This design was run with a modified .lib file in place of the original IHP SG13G2 PDK's. Gate delays, capacitances and power were changed (see the excerpt below), so these are not the results of the original IHP SG13G2. The PDK's .lef, .gds and wire RC files are unchanged.

## src/rtl/uart_rx_cfg_if.sv

```systemverilog
// Receive-side word handshake between uart_rx_cfg (master) and its consumer (slave).
// rx_vld/rx_data/flags are held by the master until a cycle with rx_vld && rx_ready.
interface uart_rx_cfg_if #(
    parameter int DATA_BITS = 8
) ();
    logic                 rx_vld;
    logic                 rx_ready;
    logic [DATA_BITS-1:0] rx_data;
    logic                 parity_err;
    logic                 frame_err;
    logic                 overrun;

    modport master (
        output rx_vld, rx_data, parity_err, frame_err, overrun,
        input  rx_ready
    );

    modport slave (
        input  rx_vld, rx_data, parity_err, frame_err, overrun,
        output rx_ready
    );
endinterface

```

## src/rtl/uart_rx_cfg.sv

```systemverilog
// Configurable UART receiver: synchroniser, 3-sample majority vote per bit, optional parity,
// 1/2 stop bits, break wait after a bad stop, and a held valid/ready output with overrun pulse.
module uart_rx_cfg #(
    parameter int CLK_PER_BIT = 10,
    parameter int DATA_BITS   = 8,
    parameter int PARITY      = 0,
    parameter int STOP_BITS   = 1,
    parameter int SYNC_STAGES = 2
) (
    input  logic                 clk,
    input  logic                 rst_n,
    input  logic                 uart_rx,
    uart_rx_cfg_if.master        rx_if,
    output logic                 busy,
    output logic [2:0]           state_o
);
    localparam int CW = (CLK_PER_BIT > 2) ? $clog2(CLK_PER_BIT) : 2;
    localparam int BW = 4;
    localparam logic [CW-1:0] CNT_LAST  = CW'(CLK_PER_BIT - 1);
    localparam logic [CW-1:0] RESOLVE   = CW'(CLK_PER_BIT / 2 + 1);
    localparam logic [BW-1:0] DATA_LAST = BW'(DATA_BITS - 1);
    localparam logic [BW-1:0] STOP_LAST = BW'(STOP_BITS - 1);
    localparam logic          ODD_PAR   = (PARITY == 1);

    typedef enum logic [2:0] {
        S_IDLE   = 3'd0,
        S_START  = 3'd1,
        S_DATA   = 3'd2,
        S_PARITY = 3'd3,
        S_STOP   = 3'd4,
        S_BREAK  = 3'd5
    } state_t;

    state_t               state_q;
    logic [SYNC_STAGES-1:0] sync_q;
    logic [CW-1:0]        cnt_q;
    logic [CW-1:0]        cnt_d;
    logic [BW-1:0]        bit_cnt_q;
    logic [1:0]           smp_q;
    logic                 rxs_prev_q;
    logic [DATA_BITS-1:0] shift_q;
    logic                 perr_acc_q;
    logic                 ferr_acc_q;
    logic                 vld_q;
    logic [DATA_BITS-1:0] data_q;
    logic                 perr_q;
    logic                 ferr_q;
    logic                 ovr_q;

    logic rxs;
    logic resolve_d;
    logic vote_d;
    logic ferr_fin_d;
    logic frame_done_d;

    always_ff @(posedge clk or negedge rst_n) begin
        if (!rst_n) begin
            sync_q <= '1;
        end else begin
            sync_q <= {sync_q[SYNC_STAGES-2:0], uart_rx};
        end
    end

    // The vote uses the two previous samples plus the current one, so a bit is
    // resolved once the sample after its mid-point has been seen.
    always_comb begin
        rxs          = sync_q[SYNC_STAGES-1];
        cnt_d        = (cnt_q == CNT_LAST) ? '0 : cnt_q + CW'(1);
        resolve_d    = (cnt_q == RESOLVE);
        vote_d       = (smp_q[1] & smp_q[0]) | (smp_q[1] & rxs) | (smp_q[0] & rxs);
        ferr_fin_d   = ferr_acc_q | ~vote_d;
        frame_done_d = (state_q == S_STOP) && resolve_d && (bit_cnt_q == STOP_LAST);
    end

    always_ff @(posedge clk or negedge rst_n) begin
        if (!rst_n) begin
            state_q    <= S_IDLE;
            cnt_q      <= '0;
            bit_cnt_q  <= '0;
            smp_q      <= 2'b11;
            rxs_prev_q <= 1'b1;
            shift_q    <= '0;
            perr_acc_q <= 1'b0;
            ferr_acc_q <= 1'b0;
            vld_q      <= 1'b0;
            data_q     <= '0;
            perr_q     <= 1'b0;
            ferr_q     <= 1'b0;
            ovr_q      <= 1'b0;
        end else begin
            smp_q      <= {smp_q[0], rxs};
            rxs_prev_q <= rxs;
            ovr_q      <= 1'b0;
            cnt_q      <= cnt_d;

            if (vld_q && rx_if.rx_ready) begin
                vld_q <= 1'b0;
            end
            // A word still waiting unaccepted wins; the new frame is dropped.
            if (frame_done_d) begin
                if (vld_q && !rx_if.rx_ready) begin
                    ovr_q <= 1'b1;
                end else begin
                    vld_q  <= 1'b1;
                    data_q <= shift_q;
                    perr_q <= perr_acc_q;
                    ferr_q <= ferr_fin_d;
                end
            end

            case (state_q)
                S_IDLE: begin
                    if (rxs_prev_q && !rxs) begin
                        state_q <= S_START;
                        cnt_q   <= CW'(1);
                    end else begin
                        cnt_q   <= '0;
                    end
                end
                S_START: begin
                    if (resolve_d) begin
                        if (vote_d) begin
                            state_q <= S_IDLE;
                        end else begin
                            state_q    <= S_DATA;
                            bit_cnt_q  <= '0;
                            perr_acc_q <= 1'b0;
                            ferr_acc_q <= 1'b0;
                        end
                    end
                end
                S_DATA: begin
                    if (resolve_d) begin
                        shift_q <= {vote_d, shift_q[DATA_BITS-1:1]};
                        if (bit_cnt_q == DATA_LAST) begin
                            bit_cnt_q <= '0;
                            state_q   <= (PARITY != 0) ? S_PARITY : S_STOP;
                        end else begin
                            bit_cnt_q <= bit_cnt_q + BW'(1);
                        end
                    end
                end
                S_PARITY: begin
                    if (resolve_d) begin
                        perr_acc_q <= (^shift_q) ^ vote_d ^ ODD_PAR;
                        bit_cnt_q  <= '0;
                        state_q    <= S_STOP;
                    end
                end
                S_STOP: begin
                    if (resolve_d) begin
                        ferr_acc_q <= ferr_fin_d;
                        if (bit_cnt_q == STOP_LAST) begin
                            state_q <= ferr_fin_d ? S_BREAK : S_IDLE;
                        end else begin
                            bit_cnt_q <= bit_cnt_q + BW'(1);
                        end
                    end
                end
                S_BREAK: begin
                    if (rxs) begin
                        state_q <= S_IDLE;
                    end
                end
                default: state_q <= S_IDLE;
            endcase
        end
    end

    assign rx_if.rx_vld     = vld_q;
    assign rx_if.rx_data    = data_q;
    assign rx_if.parity_err = perr_q;
    assign rx_if.frame_err  = ferr_q;
    assign rx_if.overrun    = ovr_q;
    assign busy             = (state_q != S_IDLE);
    assign state_o          = state_q;
endmodule

```

## src/flat_wrapper.sv

```systemverilog
// flat-port wrapper written by rule: the top's interface ports become plain ports
module uart_rx_cfg_flat 
#(
    parameter int CLK_PER_BIT = 10,
    parameter int DATA_BITS   = 8,
    parameter int PARITY      = 0,
    parameter int STOP_BITS   = 1,
    parameter int SYNC_STAGES = 2
)
  (clk, rst_n, uart_rx, busy, state_o, rx_if_rx_vld, rx_if_rx_data, rx_if_parity_err, rx_if_frame_err, rx_if_overrun, rx_if_rx_ready);
  uart_rx_cfg_if #(.DATA_BITS(DATA_BITS)) rx_if_i ();
  input  logic clk;
  input  logic rst_n;
  input  logic uart_rx;
  output logic busy;
  output logic [2:0] state_o;
  output wire logic [$bits(rx_if_i.rx_vld)-1:0] rx_if_rx_vld;
  output wire logic [$bits(rx_if_i.rx_data)-1:0] rx_if_rx_data;
  output wire logic [$bits(rx_if_i.parity_err)-1:0] rx_if_parity_err;
  output wire logic [$bits(rx_if_i.frame_err)-1:0] rx_if_frame_err;
  output wire logic [$bits(rx_if_i.overrun)-1:0] rx_if_overrun;
  input wire logic [$bits(rx_if_i.rx_ready)-1:0] rx_if_rx_ready;
  assign rx_if_rx_vld = rx_if_i.rx_vld;
  assign rx_if_rx_data = rx_if_i.rx_data;
  assign rx_if_parity_err = rx_if_i.parity_err;
  assign rx_if_frame_err = rx_if_i.frame_err;
  assign rx_if_overrun = rx_if_i.overrun;
  assign rx_if_i.rx_ready = rx_if_rx_ready;
  uart_rx_cfg #(.CLK_PER_BIT(CLK_PER_BIT), .DATA_BITS(DATA_BITS), .PARITY(PARITY), .STOP_BITS(STOP_BITS), .SYNC_STAGES(SYNC_STAGES)) u_core (.clk(clk), .rst_n(rst_n), .uart_rx(uart_rx), .rx_if(rx_if_i), .busy(busy), .state_o(state_o));
endmodule
```

## config.mk

```make
export PLATFORM = ihp-sg13g2
export DESIGN_NAME = uart_rx_cfg_flat
export DESIGN_NICKNAME = d
export VERILOG_FILES = /design/src/rtl/uart_rx_cfg_if.sv /design/src/rtl/uart_rx_cfg.sv /design/src/flat_wrapper.sv
export SDC_FILE = /design/constraint.sdc
export NUM_CORES = 1
export LEC_CHECK = 0
export ABC_CLOCK_PERIOD_IN_PS = 3400
export BUFFER_PORTS_ARGS = -buffer_cell sg13g2_buf_2
export CAP_MARGIN = 0
export CORE_MARGIN = 22
export CORE_UTILIZATION = 35
export DETAILED_ROUTE_END_ITERATION = 8
export LIB_FILES = /design/modified/sg13g2_stdcell_typ_1p20V_25C.lib
export RECOVER_POWER = 50
export SETUP_SLACK_MARGIN = 0.4
export SYNTH_ARGS = -nofsm -noshare
export SYNTH_HDL_FRONTEND = slang
export SYNTH_SLANG_ARGS = --single-unit
```

## constraint.sdc

```tcl
create_clock -name clk -period 3.4 [get_ports clk]
set_input_delay 0.68 -clock clk [delete_from_list [all_inputs] [get_ports clk]]
set_output_delay 0.68 -clock clk [all_outputs]
set_load 0.05 [all_outputs]
```

## ihp-sg13g2_excerpts/config.mk

```make
# Excerpt of ihp-sg13g2/config.mk
# A value set with ?= is a default, which the design's own settings replace.
export DONT_USE_CELLS += \
sg13g2_lgcp_1 \
sg13g2_sighold \
sg13g2_slgcp_1 \
sg13g2_dfrbp_2
export IO_PLACER_V ?= Metal2
export IO_PLACER_H ?= Metal3
export MIN_ROUTING_LAYER    ?= Metal2
export MAX_ROUTING_LAYER    ?= Metal5
```

## ihp-sg13g2_excerpts/tech.lef

```lef
# Excerpt of ihp-sg13g2/lef/sg13g2_tech.lef
LAYER Metal1
  TYPE ROUTING ;
  DIRECTION HORIZONTAL ;
  PITCH 0.42 ;
  WIDTH 0.16 ;
END Metal1
LAYER Metal2
  TYPE ROUTING ;
  DIRECTION VERTICAL ;
  PITCH 0.48 ;
  WIDTH 0.20 ;
END Metal2
LAYER Metal3
  TYPE ROUTING ;
  DIRECTION HORIZONTAL ;
  PITCH 0.42 ;
  WIDTH 0.20 ;
END Metal3
LAYER Metal4
  TYPE ROUTING ;
  DIRECTION VERTICAL ;
  PITCH 0.48 ;
  WIDTH 0.20 ;
END Metal4
LAYER Metal5
  TYPE ROUTING ;
  DIRECTION HORIZONTAL ;
  PITCH 0.42 ;
  WIDTH 0.20 ;
END Metal5
# Excerpt of ihp-sg13g2/lef/sg13g2_stdcell.lef
SITE CoreSite
  CLASS CORE ;
  SIZE 0.48 BY 3.78 ;
END CoreSite
```

## ihp-sg13g2_excerpts/setRC.tcl

```tcl
# Excerpt of ihp-sg13g2/setRC.tcl
# kohm/um and pF/um, for estimates until the routed wires are extracted.
set_layer_rc -layer Metal2 -resistance 2.53519E-03 -capacitance 1.69121E-04
set_layer_rc -layer Metal3 -resistance 1.54329E-03 -capacitance 1.82832E-04
set_layer_rc -layer Metal4 -resistance 6.31424E-04 -capacitance 1.66454E-04
set_layer_rc -layer Metal5 -resistance 6.84051E-04 -capacitance 8.57431E-05
set_wire_rc -signal -resistance 2.07259E-03 -capacitance 1.73072E-04
set_wire_rc -clock -resistance 2.48603E-03 -capacitance 1.44812E-04
```

## ihp-sg13g2_excerpts/modified/cells.lib

```liberty
/* modified .lib (not the original values) */
/* An excerpt, not the whole library; the values are the modified ones that the flow read. It holds,
   for a selection of cell families, the type with the most instances after synthesis (run 1). It
   also covers part of the worst setup path after synthesis (run 1). Some of that path's arcs have
   their delay table, with only the index points near the path's slews and loads. Further tables are
   examples, with their first few index points only. Other cells, attributes and tables are omitted.
   */
/* /design/modified/sg13g2_stdcell_typ_1p20V_25C.lib (modified) */
library (sg13g2_stdcell_typ_1p20V_25C) {
  delay_model : table_lookup;
  capacitive_load_unit (1,pf);
  leakage_power_unit : "1pW";
  time_unit : "1ns";
  voltage_unit : "1V";
  nom_voltage : 1.2;
  power_lut_template (POWER_7x7ds1) {
    variable_1 : input_transition_time;
    variable_2 : total_output_net_capacitance;
  }
  lu_table_template (TIMING_DELAY_7x7ds1) {
    variable_1 : input_net_transition;
    variable_2 : total_output_net_capacitance;
  }
  power_lut_template (passive_POWER_7x1ds1) {
    variable_1 : input_transition_time;
  }
  cell (sg13g2_a21oi_1) {
    area : 9.072;
    cell_leakage_power : 121.346;
    pin (Y) {
      direction : "output";
      function : "!((A1*A2)+B1)";
      max_capacitance : 0.3;
      timing () {
        related_pin : "A1";
        timing_sense : negative_unate;
        timing_type : combinational;
        cell_rise (TIMING_DELAY_7x7ds1) {
          index_1 ("0.0186, 0.0966");
          index_2 ("0.001, 0.0234, 0.039");
          values ( \
            "0.0764636, 0.291286, 0.43804", \
            "0.118416, 0.344194, 0.491639" \
          );
        }
      }
    }
    pin (A1) {
      direction : "input";
      capacitance : 0.00352629;
      rise_capacitance : 0.00349353;
      fall_capacitance : 0.00355905;
    }
    pin (A2) {
      direction : "input";
      capacitance : 0.0035679;
      rise_capacitance : 0.00362211;
      fall_capacitance : 0.0035137;
    }
    pin (B1) {
      direction : "input";
      capacitance : 0.0033676;
      rise_capacitance : 0.0034501;
      fall_capacitance : 0.00328511;
    }
  }
  cell (sg13g2_and2_1) {
    area : 9.072;
    cell_leakage_power : 141.738;
    pin (X) {
      direction : "output";
      function : "(A*B)";
      max_capacitance : 0.3;
      timing () {
        related_pin : "A";
        timing_sense : positive_unate;
        timing_type : combinational;
        cell_rise (TIMING_DELAY_7x7ds1) {
          index_1 ("0.0186, 0.0966");
          index_2 ("0.001, 0.0234");
          values ( \
            "0.0815459, 0.166151", \
            "0.121139, 0.206941" \
          );
        }
      }
    }
    pin (A) {
      direction : "input";
      capacitance : 0.00305107;
      rise_capacitance : 0.00305324;
      fall_capacitance : 0.00304889;
    }
    pin (B) {
      direction : "input";
      capacitance : 0.00304334;
      rise_capacitance : 0.0031074;
      fall_capacitance : 0.00297929;
    }
  }
  cell (sg13g2_buf_1) {
    area : 7.2576;
    cell_leakage_power : 89.3568;
    pin (X) {
      direction : "output";
      function : "A";
      max_capacitance : 0.3;
      timing () {
        related_pin : "A";
        timing_sense : positive_unate;
        timing_type : combinational;
        cell_fall (TIMING_DELAY_7x7ds1) {
          index_1 ("0.0966, 0.174, 0.3294");
          index_2 ("0.0234, 0.039, 0.0648");
          values ( \
            "0.169142, 0.210731, 0.279085", \
            "0.194522, 0.236241, 0.304777", \
            "0.231561, 0.273167, 0.341779" \
          );
        }
      }
    }
    pin (A) {
      direction : "input";
      capacitance : 0.00201442;
      rise_capacitance : 0.00204053;
      fall_capacitance : 0.0019883;
    }
  }
  cell (sg13g2_dfrbpq_1) {
    area : 48.9888;
    cell_leakage_power : 551.357;
    pin (Q) {
      direction : "output";
      function : "IQ";
      max_capacitance : 0.3;
      timing () {
        related_pin : "CLK";
        timing_sense : non_unate;
        timing_type : rising_edge;
        cell_fall (TIMING_DELAY_7x7ds1) {
          index_1 ("0.0186, 0.0966");
          index_2 ("0.0234, 0.039, 0.0648");
          values ( \
            "0.294856, 0.343661, 0.424211", \
            "0.348063, 0.39706, 0.477568" \
          );
        }
      }
    }
    pin (CLK) {
      direction : "input";
      capacitance : 0.00265889;
      rise_capacitance : 0.00285058;
      fall_capacitance : 0.00243526;
      internal_power () {
        rise_power (passive_POWER_7x1ds1) {
          index_1 ("0.0186, 0.0966, 0.174");
          values ( \
            "0.00773276, 0.00746235, 0.00748083" \
          );
        }
      }
    }
    pin (D) {
      direction : "input";
      capacitance : 0.00136284;
      rise_capacitance : 0.00135315;
      fall_capacitance : 0.00137253;
    }
    pin (RESET_B) {
      direction : "input";
      capacitance : 0.00488319;
      rise_capacitance : 0.00489273;
      fall_capacitance : 0.00487524;
    }
    ff (IQ,IQN) {
      clear : "RESET_B'";
      clocked_on : "CLK";
      next_state : "D";
    }
  }
  cell (sg13g2_inv_1) {
    area : 5.4432;
    cell_leakage_power : 42.8422;
    pin (Y) {
      direction : "output";
      function : "!(A)";
      max_capacitance : 0.3;
      timing () {
        related_pin : "A";
        timing_sense : negative_unate;
        timing_type : combinational;
        cell_fall (TIMING_DELAY_7x7ds1) {
          index_1 ("0.174, 0.3294, 0.6408");
          index_2 ("0.0234, 0.039, 0.0648");
          values ( \
            "0.21721, 0.280526, 0.371597", \
            "0.290061, 0.37174, 0.482267", \
            "0.397672, 0.508342, 0.654474" \
          );
        }
      }
    }
    pin (A) {
      direction : "input";
      capacitance : 0.00338359;
      rise_capacitance : 0.00344466;
      fall_capacitance : 0.00332254;
    }
  }
  cell (sg13g2_mux2_1) {
    area : 18.144;
    cell_leakage_power : 199.535;
    pin (X) {
      direction : "output";
      function : "(!S*A0)+(S*A1)";
      max_capacitance : 0.3;
      timing () {
        related_pin : "A0";
        timing_sense : positive_unate;
        timing_type : combinational;
        cell_rise (TIMING_DELAY_7x7ds1) {
          index_1 ("0.0186, 0.0966");
          index_2 ("0.001, 0.0234, 0.039");
          values ( \
            "0.111978, 0.212073, 0.27499", \
            "0.162314, 0.262881, 0.325934" \
          );
        }
      }
      internal_power () {
        related_pin : "S";
        rise_power (POWER_7x7ds1) {
          index_1 ("0.0186, 0.0966");
          index_2 ("0.001, 0.0234");
          values ( \
            "0.00762449, 0.00794419", \
            "0.00754776, 0.00785125" \
          );
        }
      }
    }
    pin (A0) {
      direction : "input";
      capacitance : 0.00325324;
      rise_capacitance : 0.00330292;
      fall_capacitance : 0.00320355;
    }
    pin (A1) {
      direction : "input";
      capacitance : 0.00337499;
      rise_capacitance : 0.00342447;
      fall_capacitance : 0.00332551;
    }
    pin (S) {
      direction : "input";
      capacitance : 0.00590886;
      rise_capacitance : 0.00596301;
      fall_capacitance : 0.00585472;
    }
  }
  cell (sg13g2_nand2_1) {
    area : 7.2576;
    cell_leakage_power : 94.2449;
    pin (Y) {
      direction : "output";
      function : "!(A*B)";
      max_capacitance : 0.3;
      timing () {
        related_pin : "A";
        timing_sense : negative_unate;
        timing_type : combinational;
        cell_rise (TIMING_DELAY_7x7ds1) {
          index_1 ("0.0186, 0.0966, 0.174");
          index_2 ("0.001, 0.0234, 0.039");
          values ( \
            "0.0263529, 0.100758, 0.150911", \
            "0.0506985, 0.150235, 0.202178", \
            "0.062848, 0.189437, 0.247583" \
          );
        }
      }
    }
    pin (A) {
      direction : "input";
      capacitance : 0.0032611;
      rise_capacitance : 0.00330823;
      fall_capacitance : 0.00321397;
    }
    pin (B) {
      direction : "input";
      capacitance : 0.00336528;
      rise_capacitance : 0.00349851;
      fall_capacitance : 0.00323203;
    }
  }
  cell (sg13g2_nor2_1) {
    area : 7.2576;
    cell_leakage_power : 90.3866;
    pin (Y) {
      direction : "output";
      function : "!(A+B)";
      max_capacitance : 0.3;
    }
    pin (A) {
      direction : "input";
      capacitance : 0.0035576;
      rise_capacitance : 0.00352425;
      fall_capacitance : 0.00359094;
    }
    pin (B) {
      direction : "input";
      capacitance : 0.0034153;
      rise_capacitance : 0.00350154;
      fall_capacitance : 0.00332905;
    }
  }
  cell (sg13g2_nor3_1) {
    area : 9.072;
    pin (Y) {
      direction : "output";
      function : "!(A+B+C)";
      max_capacitance : 0.3;
      timing () {
        related_pin : "C";
        timing_sense : negative_unate;
        timing_type : combinational;
        cell_rise (TIMING_DELAY_7x7ds1) {
          index_1 ("0.0966, 0.174");
          index_2 ("0.001, 0.0234");
          values ( \
            "0.12229, 0.43654", \
            "0.147488, 0.48294" \
          );
        }
      }
    }
    pin (A) {
      direction : "input";
      capacitance : 0.00352285;
      rise_capacitance : 0.00347505;
      fall_capacitance : 0.00357063;
    }
    pin (B) {
      direction : "input";
      capacitance : 0.00353604;
      rise_capacitance : 0.0035248;
      fall_capacitance : 0.0035473;
    }
    pin (C) {
      direction : "input";
      capacitance : 0.00339155;
      rise_capacitance : 0.00348213;
      fall_capacitance : 0.00330097;
    }
  }
  cell (sg13g2_o21ai_1) {
    area : 9.072;
    cell_leakage_power : 144.37;
    pin (Y) {
      direction : "output";
      function : "!((A1+A2)*B1)";
      max_capacitance : 0.3;
      timing () {
        related_pin : "A1";
        timing_sense : negative_unate;
        timing_type : combinational;
        cell_rise (TIMING_DELAY_7x7ds1) {
          index_1 ("0.0186, 0.0966, 0.174");
          index_2 ("0.001, 0.0234");
          values ( \
            "0.0922413, 0.308605", \
            "0.131581, 0.353324", \
            "0.15716, 0.391596" \
          );
        }
      }
      internal_power () {
        related_pin : "B1";
        rise_power (POWER_7x7ds1) {
          index_1 ("0.0186, 0.0966, 0.174");
          index_2 ("0.001, 0.0234");
          values ( \
            "0.00138091, 0.00179967", \
            "0.00125586, 0.00160722", \
            "0.00137676, 0.00148926" \
          );
        }
      }
    }
    pin (A1) {
      direction : "input";
      capacitance : 0.00441673;
      rise_capacitance : 0.00453808;
      fall_capacitance : 0.00429539;
    }
    pin (A2) {
      direction : "input";
      capacitance : 0.00437619;
      rise_capacitance : 0.00462108;
      fall_capacitance : 0.00413129;
    }
    pin (B1) {
      direction : "input";
      capacitance : 0.00420462;
      rise_capacitance : 0.0043225;
      fall_capacitance : 0.00408673;
    }
  }
  cell (sg13g2_or2_1) {
    area : 9.072;
    cell_leakage_power : 145.917;
    pin (X) {
      direction : "output";
      function : "(A+B)";
      max_capacitance : 0.3;
      timing () {
        related_pin : "A";
        timing_sense : positive_unate;
        timing_type : combinational;
        cell_rise (TIMING_DELAY_7x7ds1) {
          index_1 ("0.0186, 0.0966");
          index_2 ("0.001, 0.0234, 0.039");
          values ( \
            "0.0783497, 0.170054, 0.230426", \
            "0.130007, 0.222439, 0.282884" \
          );
        }
      }
    }
    pin (A) {
      direction : "input";
      capacitance : 0.00330813;
      rise_capacitance : 0.00329546;
      fall_capacitance : 0.00332077;
    }
    pin (B) {
      direction : "input";
      capacitance : 0.00307814;
      rise_capacitance : 0.00314761;
      fall_capacitance : 0.00300866;
    }
  }
  cell (sg13g2_xnor2_1) {
    area : 14.5152;
    cell_leakage_power : 185.029;
    pin (Y) {
      direction : "output";
      function : "!(A^B)";
      max_capacitance : 0.3;
      timing () {
        related_pin : "A";
        timing_sense : non_unate;
        timing_type : combinational;
        cell_rise (TIMING_DELAY_7x7ds1) {
          index_1 ("0.0186, 0.0966, 0.174");
          index_2 ("0.001, 0.0234");
          values ( \
            "0.0854019, 0.292672", \
            "0.128642, 0.343175", \
            "0.155504, 0.386796" \
          );
        }
      }
    }
    pin (A) {
      direction : "input";
      capacitance : 0.00517205;
      rise_capacitance : 0.00520258;
      fall_capacitance : 0.00514151;
    }
    pin (B) {
      direction : "input";
      capacitance : 0.00468125;
      rise_capacitance : 0.00470084;
      fall_capacitance : 0.00466165;
    }
  }
}
```

The following results are with the modified .lib, not the original.
==> The excerpt's cells in the synthesized netlist (run 1) <==
{ "synth_cells_by_type": {"columns": ["lib_cell", "count", "area_um2"], "rows": [
  ["dfrbpq_1", 37, 1812.6],
  ["mux2_1", 17, 308.4],
  ["o21ai_1", 16, 145.2],
  ["nand2_1", 14, 101.6],
  ["xnor2_1", 10, 145.2],
  ["nor2_1", 10, 72.6],
  ["inv_1", 10, 54.4],
  ["a21oi_1", 4, 36.3],
  ["buf_1", 4, 29.0],
  ["nor3_1", 3, 27.2],
  ["and2_1", 2, 18.1],
  ["or2_1", 2, 18.1],
  ["other types (14)", 39, 457.1],
  ["total", 168, 3225.9]
]} }

==> Cell delays on the worst setup path before layout (run 1) <==
OpenSTA, ideal clock, no wires.
{ "synth_path_start": {"kind": "register to output", "launch_clock_arrival_ns": 0.0000} }
{ "synth_path_arcs": {"columns": ["lib_cell", "pins", "edge_in_out", "input_slew_ns", "fanout", "load_cap_pF", "cell_delay_ns", "t_out_ns"], "rows": [
  ["dfrbpq_1", "CLK->Q", "rise->fall", 0.0000, 4, 0.0586, 0.3922, 0.3922],
  ["buf_1", "A->X", "fall->fall", 0.2589, 10, 0.0356, 0.2472, 0.6395],
  ["nor3_1", "C->Y", "fall->rise", 0.1408, 6, 0.0219, 0.4408, 1.0803],
  ["inv_1", "A->Y", "rise->fall", 0.4739, 1, 0.0500, 0.4893, 1.5696]
]} }
{ "synth_capture": {"arrival_ns": 1.5696, "required_ns": 2.7200, "setup_slack_ns": 1.1504} }

The following results are with the modified .lib, not the original.
==> results.md, run 1 <==
Status:
- The run finished with clean final reports.

Clock network:
- In this run the clock root is driven by a sg13g2_buf_4.
- In this run, post-CTS repair resized a total of 0 instances.
- Clock-pin slew was measured on the worst setup and hold paths at ~0.05 ns.
- The later pin in the worst-skew pair is clocked with a latency of between 0.2 and 0.3 ns.
- The number of sinks driven by the clock tree is 37.
- TritonCTS built the clock tree.
- The number of buffers created by CTS is 9.
- The H-tree was split into 3 levels.
- The post-CTS setup buffer count is 0.
- The deepest clock path buffer count is 2.
- In this run, post-CTS hold repair placed 0 buffers.

Route:
- The via total after detailed routing is approximately 1,300.
- The first-iteration detailed-routing DRC count is 73.
- The antenna violation net count after detailed routing is 0.
- The pre-antenna-repair detailed-routing pass consisted of 4 iterations.
- The mean number of vias per cell is 6.277.
- The average wire per cell in the routed design is 23.93 µm.
- The final layout contains routed wiring with a total length of 4.833 mm.
- After detailed routing, the Metal4 layer carries 99 µm of wire.
- In the final routing, the length of wire on Metal2 measures ~2.6 mm.
- Wire segments on Metal3 add up to between 2 and 2.5 mm in the final route.
- The post-route DRC violation count is 0.

Placed design:
- After detailed placement, the total cell area comes to about 3400 µm².
- Once placement completed, the tool counted placed cells totaling 190.
- The number of buffers inserted by port buffering is 19.
- The weighted congestion reported at the end of routability-driven placement is 0.4894.
- Timing analysis after detailed placement gives a worst setup slack of 1.230 ns.
- The wire-length estimate of the detail-placed layout is 3.612 mm.

Timing:
- The shortest clock period the worst path allows after layout is around 2.4 ns.
- Dividing the final minimum period by the clock period gives 0.7113.
- The number of hold violations in the final report is 0.
- Setup violations remaining at the end of the flow were counted as 0.
- Across all setup checks in the final design, the least slack found is 0.9817 ns.
- The number of max-fanout violations in the final report was 0.
- The maximum achievable frequency is 413.5 MHz.
- The final-layout setup total negative slack is 0 ns.
- Setup repair after global routing left no endpoint under its margin.
- The final clock skew is 0.004164 ns.
- The worst relative slew slack is 0.7601.
- The slew at the pin with the worst max-slew slack is 0.6016 ns.
- The final-report max-slew violation count is 0.

Final layout:
- Summing all non-filler instances in the final layout gives an area of 3525 µm².
- The share of layout cells above drive strength 1 is 0.1436.
- After filler insertion, the fill cell instance count of the layout stands at 566.
- The antenna diode instance count is 0.
- In the layout the commonest cells are sg13g2_dfrbpq_1 (37), sg13g2_mux2_1 (17), sg13g2_buf_2 (17).
- Across the whole layout, storage elements account for ~1800 µm².
- The post-synthesis to final-layout area growth is 9.280%.
- For this run, the number of standard cells in the final layout without fillers is ~200.
- Summing all multi-input logic gate instances after layout gives 1257 µm².
- For this run, the post-layout net count is 205.
- The most common library cell in the layout ignoring fill and taps is sg13g2_dfrbpq_1.

Power and ir drop:
- The completed layout was analyzed and its total power is around 870 µW.
- The highest ir drop seen on vdd is 2641 µV.
- The ratio of total power to cell area is 248.1 nW/µm².
- The leakage component of the power is 0.4494 µW.

Synth:
- The net count after synthesis is 172.
- The dominant combinational cell family by area after synthesis is simple AND/OR/NAND/NOR gates.
- After technology mapping, the gate count stands at 168.
- After synthesis the cells add up to 3226 µm².
- The total of flip-flops plus latches after synthesis is 37.
- The fraction of the mapped netlist area in compound gates is 0.08714.
- Dividing the synthesized area by the synthesized cell count gives approximately 19 µm².
- The simple-gate share of the synthesized area is 0.1620.
- The number of warnings reported in the yosys synthesis log is 1.
- After synthesis, the share of cell area in mux cells is 0.09562.
- Of the total synthesized cell area, the portion taken by XOR and XNOR cells is 0.04500.
- Of the synthesized area, sequential elements account for 0.5619.
- The count of unique library cells instantiated by Yosys is 26.

Die:
- During tapcell insertion the tool placed 0 well taps.
- After floorplanning, the core was sized to cover about 9000 µm².
- The die covers slightly below 20,000 µm².
- From left edge to right edge, the die measures 140.0 µm.
- The number of I/O pins is 20.
- The initial utilization of the core area, before any placement, comes to 0.3574.
- The standard-cell row count is 25.
- The die extent in y is 140.0 µm.

GRT:
- The total routing resource utilization after global routing is 0.03605.
- The number of global-route vias before repair is 1,301.
- The number of antenna violations at the first check in global routing is 0.
- The largest net degree at the start of global routing is 9.
- The first global-routing pass estimated a little under 8 mm of wire.
- The global-route congestion overflow total is 0.

Critical path:
- The endpoint arrival time on the critical path is 1.74 ns.
- The worst setup path is launched from a flop.
- The worst setup path is of the flop to output port kind.
- Of all nets on the critical path, the largest fanout is 8.
- The required time reported for the critical path endpoint is between 2 and 3 ns.
- The worst setup path is captured at an output port.

Worst hold path:
- The kind of path behind the tightest hold check is flop to flop.

Job:
- Max-cap violations in this run came to 0.
-- where the power goes --
group          switching [µW]  internal [µW]
Combinational             134           60.6
Clock                    90.3            102
Sequential               31.9            455
-- worst paths after layout --
path                                          startpoint                                 end  slack (ns)  depth (start not counted)
setup / recovery           u_core.state_o[2]$_DFFE_PN0P_                                busy        0.98                          4
max in group asynchronous                          rst_n          u_core.sync_q[0]$_DFF_PN1_        2.06                          3
min in group asynchronous                          rst_n       u_core.shift_q[1]$_DFFE_PN0P_        0.73                          1
hold / removal                u_core.sync_q[0]$_DFF_PN1_          u_core.sync_q[1]$_DFF_PN1_        0.29                          0
hold reg to reg               u_core.sync_q[0]$_DFF_PN1_          u_core.sync_q[1]$_DFF_PN1_        0.29                          0
setup reg to reg               u_core.cnt_q[0]$_DFF_PN0_  u_core.rx_if.frame_err$_DFFE_PN0P_        1.22                          6
-- sequential cells by signal, indices dropped and copies added, names as in the netlist, 2 cells and up --
signal and flops:
u_core.bit_cnt_q 4, u_core.rx_if.rx_data 8, u_core.cnt_q 4, u_core.shift_q 8, u_core.smp_q 2, u_core.sync_q 2
u_core.state_o 3
-- cell families (layout without fill, tap and decap cells) --
| logic type | Yosys count | after routing |
|---|---|---|
| flip-flops | 37 | 37 |
| multiplexers | 17 | 17 |
| AO/OA/AOI/OAI | 28 | 28 |
| buffers and inverters | 18 | 52 |
| AND/OR/NAND/NOR | 58 | 58 |
| XOR/XNOR | 10 | 10 |
-- worst max-delay path, cell delays in order (launching register included) --
cell,delay (ns)
sg13g2_dfrbpq_1,0.32
sg13g2_buf_1,0.23
sg13g2_nor3_1,0.57
sg13g2_inv_1,0.14
sg13g2_buf_2,0.21
-- area by class of cell --
type | instances | area share
timing repair buffer | 30 | 0.06897
multi-input combinational | 113 | 0.3567
clock buffer | 12 | 0.04478
inverter | 10 | 0.01544
sequential | 37 | 0.5142
-- metrics by stage --
stage | utilization | hold WS (ns)
4_1_cts | 0.3916 | 0.2915
6_report | 0.3906 | 0.2865
3_3_place_gp | 0.3741 | 0.2696
2_1_floorplan | - | 0.2614
5_1_grt | 0.3906 | 0.2990
3_5_place_dp | 0.3741 | 0.2746
-- synthesized netlist by cell type --
cell type | number | share of area
sg13g2_a21o_1 | 3 | 0.012
sg13g2_a21oi_1 | 4 | 0.011
sg13g2_a221oi_1 | 2 | 0.0090
sg13g2_a22oi_1 | 3 | 0.010
sg13g2_and2_1 | 2 | 0.0056
sg13g2_and3_1 | 1 | 0.0039
sg13g2_buf_1 | 4 | 0.0090
sg13g2_buf_16 | 1 | 0.014
sg13g2_buf_2 | 3 | 0.0084
sg13g2_dfrbpq_1 | 37 | 0.56
sg13g2_inv_1 | 10 | 0.017
sg13g2_mux2_1 | 17 | 0.096
sg13g2_nand2_1 | 14 | 0.031
sg13g2_nand2_2 | 1 | 0.0034
sg13g2_nand2b_1 | 4 | 0.011
sg13g2_nand3_1 | 8 | 0.022
sg13g2_nand3b_1 | 2 | 0.0079
sg13g2_nand4_1 | 7 | 0.024
sg13g2_nor2_1 | 10 | 0.022
sg13g2_nor2_2 | 1 | 0.0034
sg13g2_nor2b_1 | 2 | 0.0056
sg13g2_nor3_1 | 3 | 0.0084
sg13g2_nor4_2 | 1 | 0.0067
sg13g2_o21ai_1 | 16 | 0.045
sg13g2_or2_1 | 2 | 0.0056
sg13g2_xnor2_1 | 10 | 0.045
-- per-layer routing --
metal	track usage	up-vias	part of all wire
Metal3	0.05683	23	0.45
Metal1	-	683	-
Metal4	0	0	0.020
Metal2	0.09157	562	0.53
Metal5	0	-	0
(Power assumes the default switching activity.)
==> inputs of run 2 (changes only) <==
- ABC_CLOCK_PERIOD_IN_PS: 3400 -> 2400
- clock period: 3.4 -> 2.4 ns (I/O delays scaled with it)
The following results are with the modified .lib, not the original.
==> results.md, run 2 (synthesis results as in run 1) <==
Final layout:
- The number of nets in the final layout is 210 (+2.4%).
- The share of layout cells above drive strength 1 is 0.1691 (+0.02552).
- The top cell types in the final layout, fill and taps aside, are sg13g2_dfrbpq_1 (37), sg13g2_buf_1 (20), sg13g2_buf_2 (18).
- The library cell used most frequently in the layout, excluding fill and tap cells, is sg13g2_dfrbpq_1.
- The antenna diode instance count is 0 (unchanged).
- From synthesis to final layout, the design area changed by 11.08%.

Route:
- The antenna violation net count after detailed routing is 0 (unchanged).
- The total Metal3 wirelength after detailed routing is 2.233 mm (+2.8%).
- The total routed wirelength is 4.932 mm (+2.0%).
- The Metal4 wire length was 54 µm (-45%).
- The count of TritonRoute iterations in the first routing pass is 4 (unchanged).
- The first-iteration detailed-routing DRC count is 67 (-8.2%).
- The average wire per cell in the routed design is 23.83 µm (-0.42%).
- The post-route DRC violation count is 0 (unchanged).
- The Metal2 routed wirelength after detailed routing is 2.644 mm (+3.2%).
- The mean number of vias per cell came to 6.126 (-2.4%).
- The via total after detailed routing is 1,268 (unchanged).

Critical path:
- The critical path goes through buf_1 -> inv_1 -> nand4_1 -> nand2b_1 -> buf_2 -> mux2_1.
- The type of origin of the critical path is a flop.
- The required time reported for the critical path endpoint is 2.49 ns (-0.23 ns).
- The endpoint arrival time on the critical path is 1.99 ns (+0.25 ns).
- The biggest fanout along the worst timing path is 8 (unchanged).
- The buffer and inverter count on the worst path is 3 (unchanged).
- The maximum single-stage delay on the critical path was 0.36 ns (-0.21 ns).
- The cell family contributing the most delay on the critical path is buffers and inverters.
- The kind of end point of the critical path is a flop.
- The critical path in this run is classified as flop to flop.
- The slowest cell on the critical path is sg13g2_dfrbpq_1.

GRT:
- The number of antenna violations at the first check in global routing is 0 (unchanged).
- The global-route congestion overflow total is 0 (unchanged).
- The total routing resource utilization after global routing came to 0.03652 (+0.0004669).
- The largest net degree at the start of global routing is 9 (unchanged).
- The first-pass GRT wire length is 7.920 mm (+1.7%).
- The number of global-route vias before repair was 1,313 (+0.92%).

Clock network:
- The number of buffers created by CTS is 9 (unchanged).
- The number of sinks driven by the clock tree was 37 (unchanged).
- The worst-skew pair later-pin latency is 0.26 ns (about the same).
- The tree is rooted in a sg13g2_buf_4.
- The TritonCTS clock tree is built.
- The deepest clock path buffer count was 2 (unchanged).
- The number of H-tree levels is 3 (unchanged).
- The clock-pin slew on the worst setup and hold paths is 0.05 ns (about the same).

Power and ir drop:
- The net switching power of the design is 375.7 µW (+46%).
- The leakage component of the power was 0.4422 µW (-1.6%).
- The ratio of total power to cell area was 351.3 nW/µm² (+42%).
- The proportion of power drawn by combinational gates came to 0.225 (+0.002).
- The internal power component is 882.9 µW (+43%).
- The share of total power in the clock network came to 0.219 (about the same).
- The highest ir drop seen on vdd is 1897 µV (-28%).
- The net switching share of the total power came to 0.2984 (+0.005133).
- The share of total power in sequential cells was 0.555 (-0.002).

Placed design:
- The placed wire-length estimate after detailed placement is 3.693 mm (+2.2%).
- The setup slack at placement was 0.3955 ns (-0.8350 ns).
- The number of buffers inserted by port buffering came to 19 (unchanged).
- The weighted congestion reported at the end of routability-driven placement is 0.4879 (-0.31%).

Timing:
- The number of hold violations in the final report was 0 (unchanged).
- In the finished design, the share of the clock period the worst path needs comes to 0.7918.
- The worst-case setup margin in the final layout came to 0.4996 ns (-0.4822 ns).
- The final-layout setup total negative slack is 0 ns (unchanged).
- Based on the critical path, the design can be clocked at up to 526.2 MHz.
- The number of max-fanout violations in the final report is 0 (unchanged).
- The final-report max-slew violation count is 0 (unchanged).
- The worst path in the final design needs a cycle of about 1.9 ns, including I/O delays and setup.
- Setup repair after global routing could not meet its margin everywhere.
- The slew at the pin with the worst max-slew slack is 0.3490 ns (-0.2526 ns).
- The worst relative slew slack came to 0.8608 (+0.1008).
- The setup-violating endpoint count in the final report came to 0 (unchanged).
- The final clock skew is 0.004974 ns (+0.0008103 ns).

Die:
- The die area is 19,600 µm² (unchanged).
- The number of tap cells inserted came to 0 (unchanged).
- The initial core utilization is 0.3574 (unchanged).
- The standard-cell row count is 25 (unchanged).
- The chip width is 140.0 µm (unchanged).
- The core footprint is 9027 µm² (unchanged).
- The number of I/O pins is 20 (unchanged).
- The die extent in y is 140.0 µm (unchanged).

Job:
- The number of maximum-capacitance violations is 0 (unchanged).

Worst hold path:
- The path class of the tightest hold or removal check is flop to flop.

Status:
- The run finished with clean final reports.
==> run 2: cell count changes in the layout (fill, tap and decap cells not counted) <==
cell and delta:
sg13g2_buf_1 +4, sg13g2_nor3_2 +1, sg13g2_buf_2 +1, sg13g2_inv_1 -1, sg13g2_nor2_1 -3, sg13g2_nor3_1 -1
sg13g2_inv_2 +1, sg13g2_nor2_2 +3
==> run 2: timing repair <==
item / 4_1_cts / 5_1_grt
endpoints found under the setup margin: 1 / 19
pin swaps: 1 / 0
setup buffers: 1 / 0
resized for setup: 0 / 5
hold buffers: 0 / 0
==> run 2: power by group through the flow <==
stage	registers [µW]	logic (µW)	clock network, µW
2_1_floorplan	705	212	0
4_1_cts	699	279	287
3_3_place_gp	705	272	0
5_1_grt	709	313	307
6_report	699	284	276
3_5_place_dp	707	274	0
==> run 2: routing by layer <==
| metal | GRT usage | up-vias | part of all wire |
|---|---|---|---|
| Metal1 | - | 684 | - |
| Metal2 | 0.08916 | 570 | 0.54 |
| Metal3 | 0.06026 | 14 | 0.45 |
| Metal4 | 0 | 0 | 0.011 |
| Metal5 | 0 | - | 0 |
==> run 2: cell type report <==
class                      count  area, µm²
inverter                      10      56.25
fill                         575       5443
timing repair buffer          35      281.2
sequential                    37       1813
clock buffer                  12      157.9
multi-input combinational    113       1276
==> run 2: stage by stage <==
stage	instance area, µm²	util	power [µW]	hold WS, ns	instances
2_1_floorplan	3228	-	917.4	0.2614	168
3_3_place_gp	3407	0.3775	976.6	0.2648	194
3_5_place_dp	3407	0.3775	981.7	0.2665	194
4_1_cts	3573	0.3958	1265	0.2854	207
5_1_grt	3583	0.3970	1329	0.2860	207
6_report	3583	0.3970	1259	0.2819	207
==> run 2: path summary, 6_finish.rpt <==
path	startpoint	endpoint	slack, ns	depth (start not counted)
min in group asynchronous	rst_n	u_core.rx_if.rx_data[1]$_DFFE_PN0P_	0.58	1
setup / recovery	u_core.state_o[1]$_DFFE_PN0P_	u_core.rx_if.rx_data[3]$_DFFE_PN0P_	0.50	6
hold / removal	u_core.sync_q[0]$_DFF_PN1_	u_core.sync_q[1]$_DFF_PN1_	0.28	0
hold reg to reg	u_core.sync_q[0]$_DFF_PN1_	u_core.sync_q[1]$_DFF_PN1_	0.28	0
max in group asynchronous	rst_n	u_core.sync_q[0]$_DFF_PN1_	1.18	3
setup reg to reg	u_core.state_o[1]$_DFFE_PN0P_	u_core.rx_if.rx_data[3]$_DFFE_PN0P_	0.50	6
==> run 2: worst reg2reg max path: stages (launching register included) <==
cell	delay, ns
sg13g2_dfrbpq_1	0.36
sg13g2_buf_1	0.19
sg13g2_inv_1	0.23
sg13g2_nand4_1	0.26
sg13g2_nand2b_1	0.22
sg13g2_buf_2	0.22
sg13g2_mux2_1	0.25
==> inputs of run 3 (changes only) <==
- ABC_AREA: not set -> 1
- ABC_CLOCK_PERIOD_IN_PS: 2400 -> 1500
- clock period: 2.4 -> 1.5 ns (I/O delays scaled with it)
The following results are with the modified .lib, not the original.
==> results.md, run 3 <==
GRT:
- The largest net degree at the start of global routing is 9 (unchanged).
- The number of global-route vias before repair is 1,658 (+26%).
- The first-pass GRT wire length came to 9.324 mm (+18%).
- The total routing resource utilization after global routing is 0.04163 (+0.005115).
- The number of antenna violations at the first check in global routing is 0 (unchanged).
- The global-route congestion overflow total came to 0 (unchanged).

Synth:
- The mean instance size in the synthesized netlist is 14.60 µm² (-24%).
- After synthesis, the cell types taking the most area are sg13g2_dfrbpq_1 (54%), sg13g2_nand2_1 (16%), sg13g2_o21ai_1 (6.4%).
- The area of the mapped netlist is 3387 µm² (+5.0%).
- In the post-synthesis netlist, the cell with the most instances is sg13g2_nand2_1.
- The count of unique library cells instantiated by Yosys is 19 (-27%).
- The post-synthesis cell type with the largest combined area is sg13g2_dfrbpq_1.
- The cell count after synthesis is 232 (+38%).
- For this run, the leading register cell type out of synthesis is sg13g2_dfrbpq_1.
- Sorting the synthesized cells by how often they occur yields sg13g2_nand2_1 (74), sg13g2_dfrbpq_1 (37), sg13g2_inv_1 (34).
- The total of flip-flops plus latches after synthesis is 37 (unchanged).
- The fraction of synthesized cell area taken by the top area cell type is 0.5351 (-0.02680).
- The share of the yosys chip area belonging to registers is 0.5351 (-0.02680).
- The net count after synthesis is 236 (+37%).
- The number of warnings reported in the yosys synthesis log is 1 (unchanged).

Clock network:
- The number of sinks driven by the clock tree is 37 (unchanged).
- The number of H-tree levels came to 3 (unchanged).
- The deepest clock path buffer count is 2 (unchanged).
- The number of buffers created by CTS came to 9 (unchanged).
- The root buffer selected by CTS is sg13g2_buf_4.
- The worst-skew pair later-pin latency is 0.27 ns (about the same).
- The post-cts hold buffer count was 0 (unchanged).
- The clock-pin slew on the worst setup and hold paths is 0.05 ns (about the same).
- The TritonCTS clock tree is built.

Final layout:
- The antenna diode instance count is 0 (unchanged).
- In the layout the commonest cells are sg13g2_nand2_1 (68), sg13g2_buf_1 (52), sg13g2_dfrbpq_1 (32).
- The number of nets in the final layout is 332 (+58%).
- The most common library cell in the layout ignoring fill and taps is sg13g2_nand2_1.
- The share of layout cells above drive strength 1 came to 0.2883 (+0.1192).
- From synthesis to final layout, the design area changed by 36.80%.
- The summed area of non-filler cells in the final layout is 4634 µm² (+29%).
- The non-filler instance count after layout was 333 (+61%).

Timing:
- The final clock skew is 0.006435 ns (+0.001461 ns).
- Setup repair after global routing could not meet its margin everywhere.
- The shortest clock period the worst path allows after layout came to 1.523 ns (-0.3777 ns).
- The final-report max-slew violation count is 0 (unchanged).
- The number of hold violations in the final report was 0 (unchanged).
- The post-route clock period utilization is 1.015 (+0.2233).
- The worst relative slew slack is 0.9018 (+0.04093).
- The setup-violating endpoint count in the final report was 2 (+2).
- The worst-case setup margin in the final layout is -0.02273 ns (-0.5223 ns).
- The slew at the pin with the worst max-slew slack came to 0.2463 ns (-0.1026 ns).
- The maximum achievable frequency is 656.7 MHz (+25%).
- The number of max-fanout violations in the final report came to 0 (unchanged).

Power and ir drop:
- The highest ir drop seen on vdd was 13,610 µV (+620%).
- The leakage component of the power is 0.3902 µW (-12%).
- The ratio of total power to cell area is 602.7 nW/µm² (+72%).

Die:
- The number of I/O pins is 20 (unchanged).
- The core footprint came to 9253 µm² (+2.5%).
- The die extent in y is 142.4 µm (+1.7%).
- The number of tap cells inserted is 0 (unchanged).
- The die area was 20,270 µm² (+3.4%).
- The standard-cell row count came to 25 (unchanged).
- The initial core utilization is 0.3661 (+0.008692).
- The chip width is 142.4 µm (+1.7%).

Critical path:
- The buffer and inverter count on the worst path is 3 (unchanged).
- The maximum single-stage delay on the critical path is 0.30 ns (-0.06 ns).
- The worst setup path is launched from a flop.
- The slowest stage of the critical path is the sg13g2_dfrbpq_2 cell.
- The critical path class is flop to flop.
- The endpoint arrival time on the critical path was 1.62 ns (-0.37 ns).
- The most frequent cell on the critical path is sg13g2_nand3_1.
- The kind of end point of the critical path is a flop.
- The critical path goes through inv_4 -> buf_1 -> buf_1 -> nand3_1 -> nand3_1 -> nand2b_1 -> nor2_2 -> nand3_1 -> nand2_1.
- The biggest fanout along the worst timing path is 4 (-4).
- The required time reported for the critical path endpoint came to 1.60 ns (-0.89 ns).
- The largest delay contributor family on the critical path is simple AND/OR/NAND/NOR gates.

Status:
- The final reports fail on negative setup slack.
- The flow ran to the end, but the final reports show violations.

Route:
- The first-iteration detailed-routing DRC count is 73 (+9.0%).
- The post-route DRC violation count came to 0 (unchanged).
- The average wire per cell in the routed design is 18.34 µm (-23%).
- The Metal4 wire length is 117 µm (+120%).
- The total routed wirelength is 6.106 mm (+24%).
- The count of TritonRoute iterations in the first routing pass came to 4 (unchanged).
- The antenna violation net count after detailed routing is 0 (unchanged).
- The mean number of vias per cell came to 5.045 (-18%).
- The top routing layer in use is Metal4.
- The total Metal3 wirelength after detailed routing came to 2.537 mm (+14%).
- The via total after detailed routing came to 1,680 (+32%).
- The Metal2 routed wirelength after detailed routing was 3.450 mm (+30%).

Worst hold path:
- The kind of path behind the tightest hold check is input pin to flop.

Placed design:
- The number of buffers inserted by port buffering is 19 (unchanged).
- The placed wire-length estimate after detailed placement is 4.288 mm (+16%).
- The number of placed instances with taps included is 273 (+41%).
- The weighted congestion reported at the end of routability-driven placement is 0.4741 (-2.8%).
- The total cell area at the placement stage is 3774 µm² (+11%).

Job:
- The number of maximum-capacitance violations is 0 (unchanged).
==> run 3: worst paths after layout <==
path / startpoint / end / slack, ns / depth (start not counted)
worst max-delay path: u_core.state_o[1]$_DFFE_PN0P_ / u_core.bit_cnt_q[0]$_DFFE_PN0P_ / -0.02 / 9
worst min-delay path: uart_rx / u_core.sync_q[0]$_DFF_PN1_ / 0.16 / 2
worst max register to register: u_core.state_o[1]$_DFFE_PN0P_ / u_core.bit_cnt_q[0]$_DFFE_PN0P_ / -0.02 / 9
worst min register to register: u_core.sync_q[0]$_DFF_PN1_ / u_core.sync_q[1]$_DFF_PN1_ / 0.29 / 0
max in group asynchronous: rst_n / u_core.bit_cnt_q[2]$_DFFE_PN0P_ / 0.74 / 2
min in group asynchronous: rst_n / u_core.shift_q[3]$_DFFE_PN0P_ / 0.41 / 1
==> run 3: through the flow <==
step	util	setup WS, ns	hold slack (ns)	TNS (ns)	total power [µW]
6_report	0.5008	-0.02273	0.1647	-0.02982	2793
5_1_grt	0.5008	-0.1588	0.1373	-1.681	2945
4_1_cts	0.4696	0.07561	0.1505	0	2628
3_5_place_dp	0.4078	0.006461	0.2674	0	1809
3_3_place_gp	0.4078	0.05474	0.2633	0	1795
2_1_floorplan	-	-0.05083	0.2614	-0.4246	1616
==> run 3: cells by family after synthesis <==
logic type      after synthesis  synth area share
compound gates               25           0.06695
xor+xnor                      3           0.01285
buf+inv                      42           0.08409
flops                        37            0.5351
simple gates                125            0.3010
==> run 3: repair_timing <==
action | CTS | global route
setup buffers | 26 | 18
endpoints found under the setup margin | 36 | 42
resized for setup | 27 | 33
pin swaps | 8 | 15
==> run 3: worst reg2reg max path: stages (launching register included) <==
cell and delay (ns):
sg13g2_dfrbpq_2 0.30, sg13g2_inv_4 0.05, sg13g2_buf_1 0.09, sg13g2_buf_1 0.09, sg13g2_nand3_1 0.16, sg13g2_nand3_1 0.17, sg13g2_nand2b_1 0.12, sg13g2_nor2_2 0.18
sg13g2_nand3_1 0.13, sg13g2_nand2_1 0.06
==> run 3: metal layers <==
metal,vias to the layer above,GRT usage
Metal5,-,0
Metal4,0,0
Metal3,25,0.06695
Metal2,708,0.1041
Metal1,947,-
==> run 3: where the power goes <==
part	switching (µW)	internal (µW)	total, µW
clock network	218	258	477
registers	54.7	1040	1090
logic	634	589	1220
total	907	1890	2790
==> run 3: final cells by class <==
type | instances | area (µm²)
clock buffer | 16 | 186.9
fill | 544 | 4619
inverter | 39 | 244.9
multi-input combinational | 153 | 1348
sequential | 37 | 1822
timing repair buffer | 88 | 1032
